[src/rtl/rev_alu_out_stage.sv]
`default_nettype none
// ============================================================================
//  Module      : rev_alu_out_stage
//  Description : Output stage of the reversible-logic ALU. Selects the result
//                from the Toffoli P/Q/R buses, computes zero/parity/negative
//                flags at write time, and buffers result+tag+flags in a small
//                FIFO with a valid/ready handshake. Counts delivered results.
//  Revision    : 1.0  initial release
//
//  Ports
//    clk, rst            : clock (rising edge), asynchronous active-high reset
//    in_valid/in_ready   : upstream handshake (in_ready is registered-state only)
//    in_sel              : 00=P 01=Q 10=R 11=P^Q^R
//    in_tag              : tag carried with the result
//    p, q, r             : Toffoli datapath outputs
//    out_valid/out_ready : downstream handshake
//    out_data/out_tag    : head-of-FIFO result and tag
//    out_zero/parity/neg : stored flags of the head result
//    result_count        : completed output handshakes, wraps mod 2^16
//    stall_count         : edges with out_valid && !out_ready, saturating;
//                          present only when REV_OUT_STALL_CNT_EN is defined,
//                          otherwise tied to zero
// ============================================================================
module rev_alu_out_stage #(
    parameter int WIDTH = 32,
    parameter int DEPTH = 2,
    parameter int TAG_W = 4
) (
    input  logic               clk,
    input  logic               rst,
    input  logic               in_valid,
    output logic               in_ready,
    input  logic [1:0]         in_sel,
    input  logic [TAG_W-1:0]   in_tag,
    input  logic [WIDTH-1:0]   p,
    input  logic [WIDTH-1:0]   q,
    input  logic [WIDTH-1:0]   r,
    output logic               out_valid,
    input  logic               out_ready,
    output logic [WIDTH-1:0]   out_data,
    output logic [TAG_W-1:0]   out_tag,
    output logic               out_zero,
    output logic               out_parity,
    output logic               out_neg,
    output logic [15:0]        result_count,
    output logic [15:0]        stall_count
);

    localparam int                 c_PTR_W = $clog2(DEPTH);
    localparam logic [c_PTR_W:0]   c_FULL  = DEPTH[c_PTR_W:0];

    // FIFO storage: result, tag and the flags captured at write time
    logic [WIDTH-1:0]   r_data   [DEPTH];
    logic [TAG_W-1:0]   r_tag    [DEPTH];
    logic               r_zero   [DEPTH];
    logic               r_parity [DEPTH];
    logic               r_neg    [DEPTH];

    logic [c_PTR_W-1:0] r_wr_ptr;
    logic [c_PTR_W-1:0] r_rd_ptr;
    logic [c_PTR_W:0]   r_count;
    logic [15:0]        r_result_count;

    logic [WIDTH-1:0]   w_sel_data;
    logic               w_sel_zero;
    logic               w_sel_parity;
    logic               w_sel_neg;
    logic               w_push;
    logic               w_pop;

    // ------------------------------------------------------------------
    // Result select and flag generation
    // ------------------------------------------------------------------
    always_comb begin
        w_sel_data = p;
        case (in_sel)
            2'b00:   w_sel_data = p;
            2'b01:   w_sel_data = q;
            2'b10:   w_sel_data = r;
            default: w_sel_data = p ^ q ^ r;
        endcase
    end

    assign w_sel_zero   = (w_sel_data == '0);
    assign w_sel_parity = ^w_sel_data;
    assign w_sel_neg    = w_sel_data[WIDTH-1];

    // ------------------------------------------------------------------
    // Handshake. Both ready/valid depend only on the occupancy register,
    // so out_ready never reaches in_ready combinationally. An empty FIFO
    // has out_valid=0, so a push into it cannot be popped on the same edge.
    // ------------------------------------------------------------------
    assign in_ready  = (r_count != c_FULL);
    assign out_valid = (r_count != '0);
    assign w_push    = in_valid && in_ready;
    assign w_pop     = out_valid && out_ready;

    // ------------------------------------------------------------------
    // Storage write
    // ------------------------------------------------------------------
    always_ff @(posedge clk or posedge rst) begin
        if (rst) begin
            for (int i = 0; i < DEPTH; i++) begin
                r_data[i]   <= '0;
                r_tag[i]    <= '0;
                r_zero[i]   <= 1'b0;
                r_parity[i] <= 1'b0;
                r_neg[i]    <= 1'b0;
            end
        end else if (w_push) begin
            r_data[r_wr_ptr]   <= w_sel_data;
            r_tag[r_wr_ptr]    <= in_tag;
            r_zero[r_wr_ptr]   <= w_sel_zero;
            r_parity[r_wr_ptr] <= w_sel_parity;
            r_neg[r_wr_ptr]    <= w_sel_neg;
        end
    end

    // ------------------------------------------------------------------
    // Pointers, occupancy and delivered-result counter
    // ------------------------------------------------------------------
    always_ff @(posedge clk or posedge rst) begin
        if (rst) begin
            r_wr_ptr       <= '0;
            r_rd_ptr       <= '0;
            r_count        <= '0;
            r_result_count <= 16'h0000;
        end else begin
            if (w_push) begin
                r_wr_ptr <= r_wr_ptr + 1'b1;
            end
            if (w_pop) begin
                r_rd_ptr       <= r_rd_ptr + 1'b1;
                r_result_count <= r_result_count + 16'h0001;
            end
            case ({w_push, w_pop})
                2'b10:   r_count <= r_count + 1'b1;
                2'b01:   r_count <= r_count - 1'b1;
                default: r_count <= r_count;
            endcase
        end
    end

    assign out_data     = r_data[r_rd_ptr];
    assign out_tag      = r_tag[r_rd_ptr];
    assign out_zero     = r_zero[r_rd_ptr];
    assign out_parity   = r_parity[r_rd_ptr];
    assign out_neg      = r_neg[r_rd_ptr];
    assign result_count = r_result_count;

    // ------------------------------------------------------------------
    // Optional stall counter (saturating)
    // ------------------------------------------------------------------
`ifdef REV_OUT_STALL_CNT_EN
    logic [15:0] r_stall_count;

    always_ff @(posedge clk or posedge rst) begin
        if (rst) begin
            r_stall_count <= 16'h0000;
        end else if (out_valid && !out_ready && (r_stall_count != 16'hFFFF)) begin
            r_stall_count <= r_stall_count + 16'h0001;
        end
    end

    assign stall_count = r_stall_count;
`else
    assign stall_count = 16'h0000;
`endif

endmodule
`default_nettype wire
[config.mk]
export PLATFORM = ihp-sg13g2
export DESIGN_NAME = rev_alu_out_stage
export DESIGN_NICKNAME = d
export VERILOG_FILES = /design/src/rtl/rev_alu_out_stage.sv
export SDC_FILE = /design/constraint.sdc
export NUM_CORES = 1
export LEC_CHECK = 0
export ABC_AREA = 1
export BUFFER_PORTS_ARGS = -buffer_cell sg13g2_buf_4
export CORE_ASPECT_RATIO = 1.4
export CORE_MARGIN = 22
export CORE_UTILIZATION = 51
export CTS_CLUSTER_DIAMETER = 40
export DETAILED_ROUTE_END_ITERATION = 10
export PLACE_DENSITY = 0.88
export SLEW_MARGIN = 30
export SYNTH_ARGS = -nofsm -noshare
export SYNTH_HDL_FRONTEND = slang
export SYNTH_SLANG_ARGS = --single-unit
[constraint.sdc]
create_clock -name clk -period 1.8 [get_ports clk]
set_input_delay 0 -clock clk [delete_from_list [all_inputs] [get_ports clk]]
set_output_delay 0 -clock clk [all_outputs]
set_load 0.01 [all_outputs]
[ihp-sg13g2_excerpts/config.mk]
# Some lines of ihp-sg13g2/config.mk
# A value set with ?= is a default, which the design's own settings replace.
export DONT_USE_CELLS += \
sg13g2_lgcp_1 \
sg13g2_sighold \
sg13g2_slgcp_1 \
sg13g2_dfrbp_2
export CORE_MARGIN ?= 17.5
export PLACE_DENSITY ?= 0.65
export MIN_ROUTING_LAYER    ?= Metal2
export MAX_ROUTING_LAYER    ?= Metal5
[ihp-sg13g2_excerpts/tech.lef]
# Some lines of ihp-sg13g2/lef/sg13g2_tech.lef
LAYER Metal1
  TYPE ROUTING ;
  DIRECTION HORIZONTAL ;
  PITCH 0.42 ;
  WIDTH 0.16 ;
END Metal1
LAYER Metal2
  TYPE ROUTING ;
  DIRECTION VERTICAL ;
  PITCH 0.48 ;
  WIDTH 0.20 ;
END Metal2
LAYER Metal3
  TYPE ROUTING ;
  DIRECTION HORIZONTAL ;
  PITCH 0.42 ;
  WIDTH 0.20 ;
END Metal3
LAYER Metal4
  TYPE ROUTING ;
  DIRECTION VERTICAL ;
  PITCH 0.48 ;
  WIDTH 0.20 ;
END Metal4
LAYER Metal5
  TYPE ROUTING ;
  DIRECTION HORIZONTAL ;
  PITCH 0.42 ;
  WIDTH 0.20 ;
END Metal5
# Some lines of ihp-sg13g2/lef/sg13g2_stdcell.lef
SITE CoreSite
  CLASS CORE ;
  SIZE 0.48 BY 3.78 ;
END CoreSite
[ihp-sg13g2_excerpts/setRC.tcl]
# Some lines of ihp-sg13g2/setRC.tcl
# Resistance in kohm and capacitance in pF, per um of wire. Final timing uses extracted values instead.
set_layer_rc -layer Metal2 -resistance 2.53519E-03 -capacitance 1.69121E-04
set_layer_rc -layer Metal3 -resistance 1.54329E-03 -capacitance 1.82832E-04
set_layer_rc -layer Metal4 -resistance 6.31424E-04 -capacitance 1.66454E-04
set_layer_rc -layer Metal5 -resistance 6.84051E-04 -capacitance 8.57431E-05
set_wire_rc -signal -resistance 2.07259E-03 -capacitance 1.73072E-04
set_wire_rc -clock -resistance 2.48603E-03 -capacitance 1.44812E-04
[ihp-sg13g2_excerpts/cells.lib]
/* An excerpt, not the whole library; the values are those that the flow read. It holds, for a
   selection of cell families, the type with the most total area after synthesis (run 1). Some cells
   of the worst setup path after layout (run 1) are included. Some of that path's arcs have their
   delay table, with only the index points near the path's slews and loads. Where several tables fit
   an arc's edges, the slowest sets its delay; tables that set no delay on this path are left out.
   Further tables are examples, with their first few index points only. Other cells, attributes and
   tables are omitted. */
/* ihp-sg13g2/lib/sg13g2_stdcell_typ_1p20V_25C.lib */
library (sg13g2_stdcell_typ_1p20V_25C) {
  delay_model : table_lookup;
  capacitive_load_unit (1,pf);
  leakage_power_unit : "1pW";
  time_unit : "1ns";
  voltage_unit : "1V";
  nom_temperature : 25;
  nom_voltage : 1.2;
  operating_conditions (sg13g2_stdcell_typ_1p20V_25C) {
    process : 1;
    temperature : 25;
    voltage : 1.2;
  }
  power_lut_template (POWER_7x7ds1) {
    variable_1 : input_transition_time;
    variable_2 : total_output_net_capacitance;
  }
  lu_table_template (TIMING_DELAY_7x7ds1) {
    variable_1 : input_net_transition;
    variable_2 : total_output_net_capacitance;
  }
  power_lut_template (passive_POWER_7x1ds1) {
    variable_1 : input_transition_time;
  }
  cell (sg13g2_dfrbpq_1) {
    area : 48.9888;
    cell_leakage_power : 510.516;
    pin (Q) {
      direction : "output";
      function : "IQ";
      timing () {
        related_pin : "CLK";
        timing_sense : non_unate;
        timing_type : rising_edge;
        cell_rise (TIMING_DELAY_7x7ds1) {
          index_1 ("0.0186, 0.0966");
          index_2 ("0.001, 0.0234");
          values ( \
            "0.156312, 0.221556", \
            "0.193883, 0.259702" \
          );
        }
      }
    }
    pin (CLK) {
      direction : "input";
      capacitance : 0.00276968;
      internal_power () {
        rise_power (passive_POWER_7x1ds1) {
          index_1 ("0.0186, 0.0966");
          values ( \
            "0.0110468, 0.0106605" \
          );
        }
      }
    }
    pin (D) {
      direction : "input";
      capacitance : 0.00141962;
    }
    pin (RESET_B) {
      direction : "input";
      capacitance : 0.00508666;
    }
    ff (IQ,IQN) {
      clear : "RESET_B'";
      clocked_on : "CLK";
      next_state : "D";
    }
  }
  cell (sg13g2_mux2_1) {
    area : 18.144;
    cell_leakage_power : 246.339;
    pin (X) {
      direction : "output";
      function : "(!S*A0)+(S*A1)";
    }
    pin (A0) {
      direction : "input";
      capacitance : 0.00278055;
    }
    pin (A1) {
      direction : "input";
      capacitance : 0.00288461;
    }
    pin (S) {
      direction : "input";
      capacitance : 0.00505031;
    }
  }
  cell (sg13g2_nand2_1) {
    area : 7.2576;
    cell_leakage_power : 81.2456;
    pin (Y) {
      direction : "output";
      function : "!(A*B)";
      timing () {
        related_pin : "A";
        timing_sense : negative_unate;
        timing_type : combinational;
        cell_fall (TIMING_DELAY_7x7ds1) {
          index_1 ("0.0966, 0.174");
          index_2 ("0.001, 0.0234");
          values ( \
            "0.0529312, 0.165599", \
            "0.0657727, 0.201198" \
          );
        }
      }
      internal_power () {
        related_pin : "B";
        rise_power (POWER_7x7ds1) {
          index_1 ("0.0186, 0.0966, 0.174");
          index_2 ("0.001, 0.0234");
          values ( \
            "0.00191815, 0.00206323", \
            "0.00176814, 0.00192937", \
            "0.00188254, 0.00186873" \
          );
        }
      }
    }
    pin (A) {
      direction : "input";
      capacitance : 0.00288593;
    }
    pin (B) {
      direction : "input";
      capacitance : 0.00297812;
    }
  }
  cell (sg13g2_nand2_2) {
    area : 10.8864;
    pin (Y) {
      direction : "output";
      function : "!(A*B)";
      timing () {
        related_pin : "A";
        timing_sense : negative_unate;
        timing_type : combinational;
        cell_fall (TIMING_DELAY_7x7ds1) {
          index_1 ("0.0966, 0.174");
          index_2 ("0.001, 0.0468, 0.078");
          values ( \
            "0.0486642, 0.169885, 0.237191", \
            "0.0604594, 0.205843, 0.277278" \
          );
        }
      }
    }
    pin (A) {
      direction : "input";
      capacitance : 0.00559162;
    }
    pin (B) {
      direction : "input";
      capacitance : 0.00571313;
    }
  }
  cell (sg13g2_nand3_1) {
    area : 9.072;
    pin (Y) {
      direction : "output";
      function : "!(A*B*C)";
      timing () {
        related_pin : "B";
        timing_sense : negative_unate;
        timing_type : combinational;
        cell_fall (TIMING_DELAY_7x7ds1) {
          index_1 ("0.0966, 0.174");
          index_2 ("0.001, 0.0234");
          values ( \
            "0.0793009, 0.223065", \
            "0.0964369, 0.254611" \
          );
        }
      }
    }
    pin (A) {
      direction : "input";
      capacitance : 0.00287977;
    }
    pin (B) {
      direction : "input";
      capacitance : 0.00300949;
    }
    pin (C) {
      direction : "input";
      capacitance : 0.00297917;
    }
  }
  cell (sg13g2_nor2b_2) {
    area : 12.7008;
    pin (Y) {
      direction : "output";
      function : "!(A+!B_N)";
      timing () {
        related_pin : "A";
        timing_sense : negative_unate;
        timing_type : combinational;
        cell_rise (TIMING_DELAY_7x7ds1) {
          index_1 ("0.0966, 0.174");
          index_2 ("0.001, 0.0468");
          values ( \
            "0.0513053, 0.202243", \
            "0.0617032, 0.235822" \
          );
        }
      }
    }
    pin (A) {
      direction : "input";
      capacitance : 0.00567165;
    }
    pin (B_N) {
      direction : "input";
      capacitance : 0.00268047;
    }
  }
  cell (sg13g2_nor4_1) {
    area : 10.8864;
    pin (Y) {
      direction : "output";
      function : "!(A+B+C+D)";
      timing () {
        related_pin : "C";
        timing_sense : negative_unate;
        timing_type : combinational;
        cell_rise (TIMING_DELAY_7x7ds1) {
          index_1 ("0.174, 0.3294");
          index_2 ("0.001, 0.0234");
          values ( \
            "0.138547, 0.414868", \
            "0.163263, 0.464243" \
          );
        }
      }
    }
    pin (A) {
      direction : "input";
      capacitance : 0.00298675;
    }
    pin (B) {
      direction : "input";
      capacitance : 0.003003;
    }
    pin (C) {
      direction : "input";
      capacitance : 0.00297233;
    }
    pin (D) {
      direction : "input";
      capacitance : 0.00283259;
    }
  }
  cell (sg13g2_xnor2_1) {
    area : 14.5152;
    cell_leakage_power : 194.767;
    pin (Y) {
      direction : "output";
      function : "!(A^B)";
      timing () {
        related_pin : "B";
        timing_sense : positive_unate;
        timing_type : combinational;
        when : "A";
        cell_fall (TIMING_DELAY_7x7ds1) {
          index_1 ("0.0186, 0.0966, 0.174");
          index_2 ("0.001, 0.0234, 0.039");
          values ( \
            "0.0719399, 0.16319, 0.226812", \
            "0.103958, 0.197621, 0.261463", \
            "0.124748, 0.219568, 0.283388" \
          );
        }
      }
    }
    pin (A) {
      direction : "input";
      capacitance : 0.00562179;
    }
    pin (B) {
      direction : "input";
      capacitance : 0.00508831;
    }
  }
}
; Word-level counts from Yosys, hierarchy flattened
; Index checks and enable logic that the tools add are counted.
[classes]
bitwise = 4
n_lt_le_gt_ge = 3
n_reduce_logical = 8
add_sub_neg = 5
n_eq_ne = 5
mux = 28
[ops]
columns = operator, n
row1 = 2-to-1 mux 32 bit, 4
row2 = case mux 32 bit (3 select lines), 1
row3 = bitwise mux 64 bit, 1
row4 = bitwise XOR 32 bit, 2
row5 = demux 32 bit (select 1 bit), 1
row6 = zero test 32 bit, 1
row7 = parity 32 bit, 1
row8 = adder 16 x 1 -> 16 bit (second input constant), 1
row9 = 2-to-1 mux 4 bit, 4
row10 = 2-to-1 mux 1 bit, 10
row11 = bitwise mux 8 bit, 1
row12 = bitwise mux 2 bit, 3
row13 = demux 4 bit (select 1 bit), 1
row14 = == test 2 x 1 -> 1 bit (second input constant), 2
row15 = == test 2 bit (second input constant), 2
row16 = >= comparator 2 bit (second input constant), 2
row17 = NOT 1 -> 2 bit, 2
row18 = case mux 2 bit (2 select lines), 1
row19 = nonzero test 2 bit, 2
row20 = logical AND 1 bit, 3
row21 = adder 1 bit (second input constant), 2
row22 = adder 2 x 1 -> 2 bit (second input constant), 1
row23 = zero test 2 bit, 1
row24 = < comparator 2 x 1 -> 1 bit (second input constant), 1
row25 = 3 further kinds, 3
[totals]
output_inout_bits = 73
reg_bits = 98
word_cells = 67

; Depth between registers and ports, before layout
; Gate-level depths: netlist (run 1).
[logic_depth]
ltp_word = 6
mapped_depth = 17

; Worst setup path before layout (run 1)
; OpenSTA, ideal clock, no wires.
[synth_timing]
kind = register -> register
startpoint = register r_result_count[1] (netlist: result_count[1])
endpoint = register r_result_count[15] (netlist: result_count[15])
arrival_time_ns = 1.140
stages_incl_launch_ff = 9
path_buffers = 0
path_slack_ns = 0.537
period_less_slack_ns = 1.263
cell_sequence = dfrbpq_1 -> nand3_1 -> nor4_1 -> nand3_1 -> nor2b_2 -> nand2_2 -> nor3_2 -> nand2_1 -> xnor2_1
[synth_between]
elab_chain_len = 1
[synth_lines]
columns = element, line
row1 = start: declaration, 62  ; logic [15:0] r_result_count;
row2 = start signal: assignment, 134  ; r_result_count <= r_result_count + 16'h0001;
row3 = adder 16 x 1 -> 16 bit, 134
; No other way between the ends.
; A chain may end at the register's enable or synchronous reset.

; Worst setup path in the final report (run 1)
; Same ends and word-level chain as after synthesis.

; The excerpt's cells in the synthesized netlist (run 1)
[synth_cell_usage]
columns = cell_type, n, area_um2
row1 = dfrbpq_1, 96, 4702.9
row2 = nand2_1, 157, 1139.4
row3 = xnor2_1, 67, 972.5
row4 = mux2_1, 39, 707.6
row5 = nand2_2, 55, 598.8
row6 = nor2b_2, 34, 431.8
row7 = nand3_1, 43, 390.1
row8 = nor4_1, 4, 43.5
row9 = types not in the excerpt (19), 425, 3908.2
row10 = total, 920, 12894.9

; Cell delays on the worst setup path of the routed design (run 1)
; Extracted parasitics: loads include the wires, and delays are computed at the effective capacitance, not at the whole load.
[layout_launch]
kind = register -> register
launch_clock_arrival_ns = 0.2946
[layout_path_arcs]
columns = cell_type, arc, edge_in_out, input_wire_delay_ns, input_transition_ns, fanout, load_cap_pF, cell_delay_ns, t_out_ns
row1 = dfrbpq_1, CLK -> Q, rise -> rise, 0.0000, 0.0276, 4, 0.0230, 0.2245, 0.5191
row2 = nand3_1, B -> Y, rise -> fall, 0.0003, 0.0996, 4, 0.0185, 0.1925, 0.7118
row3 = nor4_1, C -> Y, fall -> rise, 0.0003, 0.1755, 2, 0.0111, 0.2629, 0.9750
row4 = nand3_1, A -> Y, rise -> fall, 0.0002, 0.2443, 2, 0.0142, 0.2036, 1.1788
row5 = nor2b_2, A -> Y, fall -> rise, 0.0001, 0.1711, 2, 0.0148, 0.1135, 1.2924
row6 = nand2_2, A -> Y, rise -> fall, 0.0001, 0.0974, 3, 0.0199, 0.0988, 1.3914
row7 = nor3_2, C -> Y, fall -> rise, 0.0002, 0.0800, 3, 0.0160, 0.1339, 1.5256
row8 = nand2_1, A -> Y, rise -> fall, 0.0002, 0.1365, 1, 0.0069, 0.0924, 1.6181
row9 = xnor2_1, B -> Y, fall -> fall, 0.0001, 0.0685, 1, 0.0030, 0.1008, 1.7190
[layout_path_end]
arrival_time_ns = 1.7190
required_ns = 1.9735
path_slack_ns = 0.2545

==> summary.md, run 1 <==
| Metric | Value |
|---|---|
| Worst-path clk slew | `30 ps` |
| GR Util Metal2 | `22.8%` |
| Seq cells post-synth | `96` |
| RSZ-0062 raised after global routing | `no` |
| Least-Margin Pin Slew | `roughly 290 ps` |
| Wire length on Metal3 | `about 12000 um` |
| Status | `finished, violations left` |
| Post-route DRC | `0` |
| Main combinational cell family by area after synthesis | `simple AND/OR/NAND/NOR gates` |
| Global-route wire length before repair | `42700 um` |
| Max Buffers Root-to-Sink | `2` |
| Vias in the first global route | `6521` |
| WL final | `27700 um` |
| DR WL Metal4 | `838 um` |
| Yosys top cell area share | `36.5%` |
| Initial antenna violation count | `0` |
| Mux share of post-synthesis cell area | `5.49%` |
| Slew margin rel. | `88.4%` |
| Dpl hpwl | `23000 um` |
| Crit path time final | `between 1500 and 2000 ps` |
| H-tree levels | `4` |
| Initial DRC Count | `311` |
| DIE HEIGHT | `232 um` |
| Startpoint Class | `flop` |
| Final core utilization | `about two thirds` |
| Mapped Area | `0.0129 mm^2` |
| Wire length per cell | `between 20 and 25 um` |
| Layout area overhead | `25.3%` |
| Row Count | `49` |
| Initial DRT Pass Iterations | `4` |
| Grt peak-use layer | `Metal2` |
| Worst-path maximum fanout | `4` |
| Via density | `5.56` |
| Fillers | `between 1k and 1.5k` |
| Layout cell share with drive strength beyond 1 | `27.9%` |
| Fmax | `0.647 GHz` |
| DIE AREA | `0.0414 mm^2` |
| Ports | `179` |
| Leakage | `667 nW` |
| Yosys cell types | `27` |
| Fin. max-slew vios | `0` |
| Failing checks | `fanout limit` |
| I/O Buffers | `between 150 and 200` |
| Vias | `~6.3k` |
| Clock Tree Root | `buf_8` |
| Final setup fails | `0` |
| Post-synthesis area per instance | `14.0 um^2` |
| Total GRT Usage | `between 9 and 10%` |
| Die Span X | `around 180 um` |
| Pwr/cell area | `630 mW/mm^2` |
| Synth area leader | `dfrbpq_1` |
| Clk_skew | `6.43 ps` |
| Post-synthesis simple-gate area fraction | `32.0%` |
| Metal4 usage | `less than 1%` |
| Reg area | `0.00470 mm^2` |
| CTS Buf Count | `17` |
| Tcrit/Tclk final | `85.9%` |
| Worst EP arrival | `1720 ps` |
| Tapcells | `0` |
| Initial Utilization | `52.0%` |
| Area contributors post-synth | `dfrbpq_1 (36%), nand2_1 (8.8%), xnor2_1 (7.5%), mux2_1 (5.5%), nor2_1 (5.0%)` |
| HP Class | `in -> reg` |
| Seq/Total Area, Yosys | `36.5%` |
| Total power | `0.0102 W` |
| Clock sink count | `96` |
| Final GP Congestion | `0.574` |
| CP Capture Type | `flop` |
| Metal3 GRT Util | `14.0%` |
| Area occupied by multi-input gates | `0.00709 mm^2` |
| Final hold vios | `0` |
| Maxcap violations | `0` |
| Fin Setup TNS | `0 ps` |
| Postcts setup bufs | `0` |
| Largest net degree at the start of global routing | `17` |
| Metal2 wire length | `around 15000 um` |
| Routed Antenna Nets | `0` |
| GRT overflow | `0` |
| WS Path Type | `reg -> reg` |
| Peak VDD IR | `31.7 mV` |
| Compound-gate portion of the synthesized area | `5.70%` |
| Post-route setup slack | `254 ps` |
| Final net count | `~1.2k` |
| Core area | `0.0248 mm^2` |
| Max-fanout violation count | `1` |
| Skew-Pair Late Insertion Delay | `300 ps` |
| Xor/xnor share of the synthesized area | `11.8%` |
| CTS tree | `done` |
| N_diodes | `0` |
| DP Worst Slack | `204 ps` |
| Required time of the critical path | `a little under 2000 ps` |
| Yosys synthesis warning count | `1` |
| Synthesized instance count | `920` |
-- flip-flops by register name, indices dropped and copies added, names as in the netlist --
signal and cells:
r_count 2, r_data 64, r_parity 2, r_rd_ptr 1, r_tag 8, r_wr_ptr 1
r_zero 2, result_count 16
-- metal layers --
metal | vias to the layer above | share of wire (%)
Metal5 | - | 0
Metal4 | 0 | 3.0
Metal3 | 112 | 44
Metal2 | 2829 | 53
Metal1 | 3370 | -
-- final timing paths --
path                                  from                to  slack [ps]  cells past startpoint
setup / recovery           result_count[1]  result_count[15]         250                      8
hold / removal                        p[2]        r_data[34]          70                      6
setup reg to reg           result_count[1]  result_count[15]         250                      8
hold reg to reg                   r_tag[3]          r_tag[3]         290                      2
max in group asynchronous              rst        r_data[50]        1290                      5
min in group asynchronous              rst        r_data[61]          90                      3
-- cells by family after synthesis --
| family | count (synthesis) |
|---|---|
| AOI/OAI and AO/OA | 81 |
| xor gates and xnor gates | 105 |
| buffers and inverters | 146 |
| DFF | 96 |
| muxes | 39 |
| other | 1 |
| and+or+nand+nor | 452 |
-- cell type report --
type	count	area share (%)
Inverter	96	3.43
Sequential cell	96	29.1
Tie cell	16	0.719
Multi-Input combinational cell	677	43.9
Timing Repair Buffer	234	18.2
Clock buffer	17	4.64
-- through the flow --
step                      area, um^2  hold slack (ps)  cells
after floorplan                13000             99.4    935
after global placement         15300              169   1113
after detailed placement       15300              172   1113
after CTS                      16200             46.2   1136
after global routing           16200             65.4   1136
final                          16200             70.6   1136
-- worst max-delay path, cell delays in order, from the launching register on --
cell      delay, ps
dfrbpq_1        220
nand3_1         190
nor4_1          260
nand3_1         200
nor2b_2         110
nand2_2         100
nor3_2          130
nand2_1          90
xnor2_1         100
-- cell usage after synthesis (all sizes together) --
library cell,count
a21oi,41
buf,50
dfrbpq,96
inv,96
mux2,39
nand2,212
nand2b,2
nand3,43
nand4,4
nor2,93
nor2b,59
nor3,34
nor4,4
o21ai,40
or2,1
tielo,1
xnor2,67
xor2,38
-- power breakdown --
part           switching, W  internal (W)  total [W]
registers          0.000331       0.00419    0.00452
logic               0.00183       0.00190    0.00373
clock network      0.000600       0.00133    0.00193
-- timing repair --
action | 4_1_cts | 5_1_grt
resized for setup | 0 | 0
hold buffers | 6 | 0
endpoints found under the hold margin | 11 | 0
-- cell usage in the layout (no fill, tap or decap), drive strengths merged --
cell type and instances:
a21oi 41, buf 245, dfrbpq 96, dlygate4sd3 6
inv 96, mux2 39, nand2 212, nand2b 2
nand3 43, nand4 4, nor2 93, nor2b 59
nor3 34, nor4 4, o21ai 40, or2 1
tielo 16, xnor2 67, xor2 38
Power figures use the tool's default switching activity.
==> run 2, diff against run 1 <==
--- a/config.mk
+++ b/config.mk
@@ -9,11 +9,13 @@
 export BUFFER_PORTS_ARGS = -buffer_cell sg13g2_buf_4
 export CORE_ASPECT_RATIO = 1.4
 export CORE_MARGIN = 22
-export CORE_UTILIZATION = 51
+export CORE_UTILIZATION = 52
+export CTS_BUF_LIST = sg13g2_buf_8
 export CTS_CLUSTER_DIAMETER = 40
 export DETAILED_ROUTE_END_ITERATION = 10
-export PLACE_DENSITY = 0.88
+export PLACE_DENSITY = 0.89
 export SLEW_MARGIN = 30
 export SYNTH_ARGS = -nofsm -noshare
 export SYNTH_HDL_FRONTEND = slang
 export SYNTH_SLANG_ARGS = --single-unit
+export TNS_END_PERCENT = 100
==> summary.md, run 2 (synthesized netlist as in run 1, its figures left out) <==
| Metric | Value |
|---|---|
| Status | `finished, violations left` |
| Failing checks | `fanout limit` |
| Tcrit/Tclk final | `83.3%` |
| Clock Tree Root | `buf_8` |
| Worst-path clk slew | `30 ps` |
| Max-fanout violation count | `1` |
| Reg2reg path depth | `8` |
| Skew-Pair Late Insertion Delay | `230 ps` |
| Commonest non-fill, non-tap cells in the layout | `buf_4 (162), nand2_1 (157), dfrbpq_1 (96)` |
| Peak VDD IR | `13.6 mV` |
| Maxcap violations | `0` |
| DIE HEIGHT | `230 um` |
| Fillers | `1279` |
| Slew margin rel. | `89.6%` |
| DR WL Metal4 | `1020 um` |
| Total GRT Usage | `under 10%` |
| WS Path Type | `reg -> reg` |
| Max Buffers Root-to-Sink | `2` |
| Dpl hpwl | `23500 um` |
| GRT overflow | `0` |
| Metal2 wire length | `15100 um` |
| DP Worst Slack | `168 ps` |
| WL final | `about 28000 um` |
| Fin. max-slew vios | `0` |
| H-tree levels | `4` |
| Final hold vios | `0` |
| Post-route DRC | `0` |
| Initial Utilization | `52.4%` |
| Max FFs per register | `64` |
| Post-route design area | `0.0158 mm^2` |
| Final setup fails | `0` |
| Reg area | `0.00470 mm^2` |
| I/O Buffers | `roughly 160` |
| Wire length per cell | `between 20 and 25 um` |
| Clock sink count | `96` |
| CTS tree | `done` |
| Crit path time final | `1500 ps` |
| Worst EP arrival | `about 1600 ps` |
| R2r endpoint | `result_count[15]` |
| Required time of the critical path | `roughly 1900 ps` |
| Fmax | `0.667 GHz` |
| Via density | `between 5 and 6` |
| DIE AREA | `0.0408 mm^2` |
| Pwr/cell area | `a little under 600 mW/mm^2` |
| Layout cell share with drive strength beyond 1 | `27.2%` |
| Core area | `between 0.02 and 0.025 mm^2` |
| Die Span X | `177 um` |
| Tapcells | `0` |
| Final net count | `between 1k and 1.5k` |
| Row Count | `49` |
| Vias | `6260` |
| Largest net degree at the start of global routing | `17` |
| Post_cts resized | `0` |
| N_diodes | `0` |
| Routed Antenna Nets | `0` |
| Worst-path maximum fanout | `4` |
| Area occupied by multi-input gates | `0.00709 mm^2` |
| Ports | `179` |
| Fin Setup TNS | `0 ps` |
| RSZ-0062 raised after global routing | `no` |
| Leakage | `660 nW` |
| Startpoint Class | `flop` |
| Most flops, register | `r_data` |
| Vias in the first global route | `roughly 6.3k` |
| Placed Cells | `between 1k and 1.5k` |
| Post-route setup slack | `300 ps` |
| Global-route wire length before repair | `42400 um` |
| Clk_skew | `4.82 ps` |
| Initial DRT Pass Iterations | `4` |
| Final GP Congestion | `about 0.58` |
| Layout area overhead | `22.6%` |
| Flop2flop setup slack | `300 ps` |
| Initial DRC Count | `279` |
| Wire length on Metal3 | `11500 um` |
| CP Capture Type | `flop` |
| Worst hold slack | `just under 20 ps` |
| Initial antenna violation count | `0` |
| HP Class | `in -> async` |
| CTS Buf Count | `17` |
| Least-Margin Pin Slew | `261 ps` |
| Most common cell after layout, fill and taps aside | `buf_4` |
| Placed inst area | `0.0153 mm^2` |
| Reg2Reg Launch Point | `result_count[1]` |
| Finished Layout Cells | `about 1.1k` |
run 2: cell count changes in the layout (fill, tap and decap cells not counted):
cell,before,now
buf_16,16,0
dlygate4sd3_1,6,4
buf_1,57,71
buf_2,9,2
buf_8,1,17
run 2: worst max path at each step:
stage / from / to / slack [ps]
detailed placement: in_sel[1] / r_parity[1] / 170
CTS: result_count[1] / result_count[15] / 280
global route: result_count[1] / result_count[15] / 170
global placement: in_sel[1] / r_parity[1] / 230
floorplan: result_count[1] / result_count[15] / 540
finish: result_count[1] / result_count[15] / 300
run 2: final cells by class:
class	count	area share, %
multi-input cells	677	44.8
inverters	96	3.50
tie cells	16	0.734
flip-flops and latches	96	29.7
clock buffers	17	2.54
repair buffers	239	18.7
run 2: critical path: stages, from the launching register on:
cell      delay, ps
dfrbpq_1        220
nand3_1         190
nor4_1          260
nand3_1         190
nor2b_2         110
nand2_2          90
nor3_2          130
nand2_1          90
xnor2_1         100
run 2: layer usage:
| metal | track usage (%) | up-vias | part of all wire, % |
|---|---|---|---|
| Metal1 | - | 3371 | - |
| Metal2 | 24.3 | 2753 | 55 |
| Metal3 | 13.3 | 134 | 41 |
| Metal4 | 0.611 | 2 | 3.7 |
| Metal5 | 0 | - | 0.083 |
run 2: timing repair:
item	CTS	global route
setup buffers	0	0
endpoints found under the hold margin	8	0
hold buffers	4	0
run 2: through the flow:
stage	total power, W	utilization [%]
after floorplan	0.00663	-
after global placement	0.00815	62.3
after detailed placement	0.00827	62.3
after CTS	0.00947	64.2
after global routing	0.00994	64.2
final	0.00942	64.2
run 2: power breakdown:
part	switching [W]	total (W)	internal [W]
Combinational	0.00183	0.00373	0.00190
Sequential	0.000327	0.00452	0.00419
Clock	0.000482	0.00117	0.000687
==> run 3, diff against run 2 <==
--- a/config.mk
+++ b/config.mk
@@ -9,11 +9,11 @@
 export BUFFER_PORTS_ARGS = -buffer_cell sg13g2_buf_4
 export CORE_ASPECT_RATIO = 1.4
 export CORE_MARGIN = 22
-export CORE_UTILIZATION = 52
+export CORE_UTILIZATION = 57
 export CTS_BUF_LIST = sg13g2_buf_8
 export CTS_CLUSTER_DIAMETER = 40
 export DETAILED_ROUTE_END_ITERATION = 10
-export PLACE_DENSITY = 0.89
+export PLACE_DENSITY = 0.93
 export SLEW_MARGIN = 30
 export SYNTH_ARGS = -nofsm -noshare
 export SYNTH_HDL_FRONTEND = slang
==> constraint.sdc (replaced) <==
create_clock -name clk -period 1.5 [get_ports clk]
set_input_delay 0 -clock clk [delete_from_list [all_inputs] [get_ports clk]]
set_output_delay 0 -clock clk [all_outputs]
set_load 0.01 [all_outputs]
==> summary.md, run 3 (synthesized netlist as in run 1, its figures left out) <==
| Metric | Value |
|---|---|
| Placed inst area | `0.0155 mm^2` |
| DIE AREA | `0.0380 mm^2` |
| Worst hold slack | `36.3 ps` |
| Failing checks | `fanout limit` |
| Crit path time final | `1380 ps` |
| RSZ-0062 raised after global routing | `no` |
| Layout area overhead | `23.8%` |
| Tapcells | `0` |
| CTS Buf Count | `17` |
| N_diodes | `0` |
| H-tree levels | `4` |
| CP Capture Type | `flop` |
| Flop2flop setup slack | `between 100 and 150 ps` |
| Skew-Pair Late Insertion Delay | `230 ps` |
| Final GP Congestion | `between 0.5 and 0.6` |
| Pwr/cell area | `711 mW/mm^2` |
| Worst-path clk slew | `30 ps` |
| WL final | `27300 um` |
| Layout cell share with drive strength beyond 1 | `28.7%` |
| Startpoint Class | `flop` |
| Initial antenna violation count | `0` |
| GRT overflow | `0` |
| Clk_skew | `4.05 ps` |
| Row Count | `46` |
| Initial DRT Pass Iterations | `4` |
| HP Class | `in -> reg` |
| WS Path Type | `reg -> reg` |
| DR WL Metal4 | `904 um` |
| CTS tree | `done` |
| Worst-path maximum fanout | `8` |
| Wire length per cell | `23.9 um` |
| R2r endpoint | `r_data[43]` |
| Worst EP arrival | `1480 ps` |
| Final net count | `1251` |
| Postcts setup bufs | `0` |
| Clock sink count | `between 90 and 100` |
| Slew margin rel. | `88.9%` |
| Maxcap violations | `0` |
| Max Buffers Root-to-Sink | `2` |
| Post-route setup slack | `125 ps` |
| Ports | `179` |
| Final hold vios | `0` |
| DIE HEIGHT | `approximately 220 um` |
| Reg2reg path depth | `8` |
| Required time of the critical path | `approximately 1600 ps` |
| Initial Utilization | `around three fifths` |
| Leakage | `509 nW` |
| Tcrit/Tclk final | `about nine tenths` |
| Fin Setup TNS | `0 ps` |
| Commonest non-fill, non-tap cells in the layout | `buf_4 (165), nand2_1 (157), dfrbpq_1 (96)` |
| Max-fanout violation count | `1` |
| Largest net degree at the start of global routing | `17` |
| Fmax | `0.727 GHz` |
| Metal2 wire length | `15100 um` |
| DP Worst Slack | `-14.6 ps` |
| Die Span X | `~170 um` |
| Most flops, register | `r_data` |
| Crit path from | `r_count[0]` |
| Clock Tree Root | `buf_8` |
| I/O Buffers | `~160` |
| Post-route design area | `approximately 0.016 mm^2` |
| Status | `finished, violations left` |
| Routed Antenna Nets | `0` |
| Wire length on Metal3 | `11300 um` |
| Peak VDD IR | `26.4 mV` |
| Max FFs per register | `64` |
| Final core utilization | `72.4%` |
| Vias in the first global route | `6217` |
| Critical path destination | `r_data[43]` |
| Via density | `5.54` |
| Vias | `6335` |
| Reg2Reg Launch Point | `r_count[0]` |
| Post-route DRC | `0` |
| Final setup fails | `0` |
| Least-Margin Pin Slew | `278 ps` |
| DR top layer | `Metal4` |
| Fin. max-slew vios | `0` |
| Core area | `0.0220 mm^2` |
| Initial DRC Count | `362` |
| Dpl hpwl | `23100 um` |
| Total GRT Usage | `9.66%` |
| Global-route wire length before repair | `41800 um` |
| Most common cell after layout, fill and taps aside | `buf_4` |
-- run 3: cell types whose count changed in the layout (fill, tap and decap cells not counted) --
cell,before,now
buf_1,71,56
nor4_2,0,1
nor4_1,4,3
buf_2,2,11
buf_8,17,22
buf_4,162,165
-- run 3: critical path, cell delays in order, from the launching register on --
cell      delay [ps]
dfrbpq_1         210
inv_1             90
nand2_1           70
nand2_1          150
nor2_1           170
buf_2            180
buf_1            190
buf_1            130
o21ai_1           60
-- run 3: timing repair --
action / CTS / global route
endpoints found under the setup margin: 0 / 1
hold buffers: 4 / 0
resized for setup: 0 / 1
hold endpoints to repair: 8 / 0
-- run 3: cell type report --
type | instances | area (um^2)
repair buffers | 241 | 3080
tie cells | 16 | 116
clock buffers | 17 | 401
inverters | 96 | 553
fillers | 988 | 6070
multi-input cells | 677 | 7100
flip-flops and latches | 96 | 4700
-- run 3: where the power goes --
part | internal, W | switching (W) | total, W
Clock | 0.000824 | 0.000575 | 0.00140
Combinational | 0.00231 | 0.00219 | 0.00450
Sequential | 0.00503 | 0.000418 | 0.00545
-- run 3: worst min path at each step --
stage          startpoint        to  slack, ps  depth (start not counted)
4_1_cts          in_valid  r_wr_ptr         30                          3
2_1_floorplan   in_tag[0]  r_tag[4]        100                          2
6_report         in_valid  r_wr_ptr         40                          3
5_1_grt          in_valid  r_wr_ptr         30                          3
3_3_place_gp    in_tag[0]  r_tag[4]        170                          3
3_5_place_dp    in_tag[0]  r_tag[4]        180                          3
-- run 3: metal layers --
layer	vias to the layer above	track usage, %
Metal2	2823	25.9
Metal3	132	13.8
Metal5	-	0
Metal1	3380	-
Metal4	0	0.299
-- run 3: stage by stage --
stage	instances	power (W)
global placement	1122	0.00979
CTS	1143	0.0114
finish	1143	0.0113
global route	1143	0.0120
detailed placement	1122	0.00996
floorplan	935	0.00796
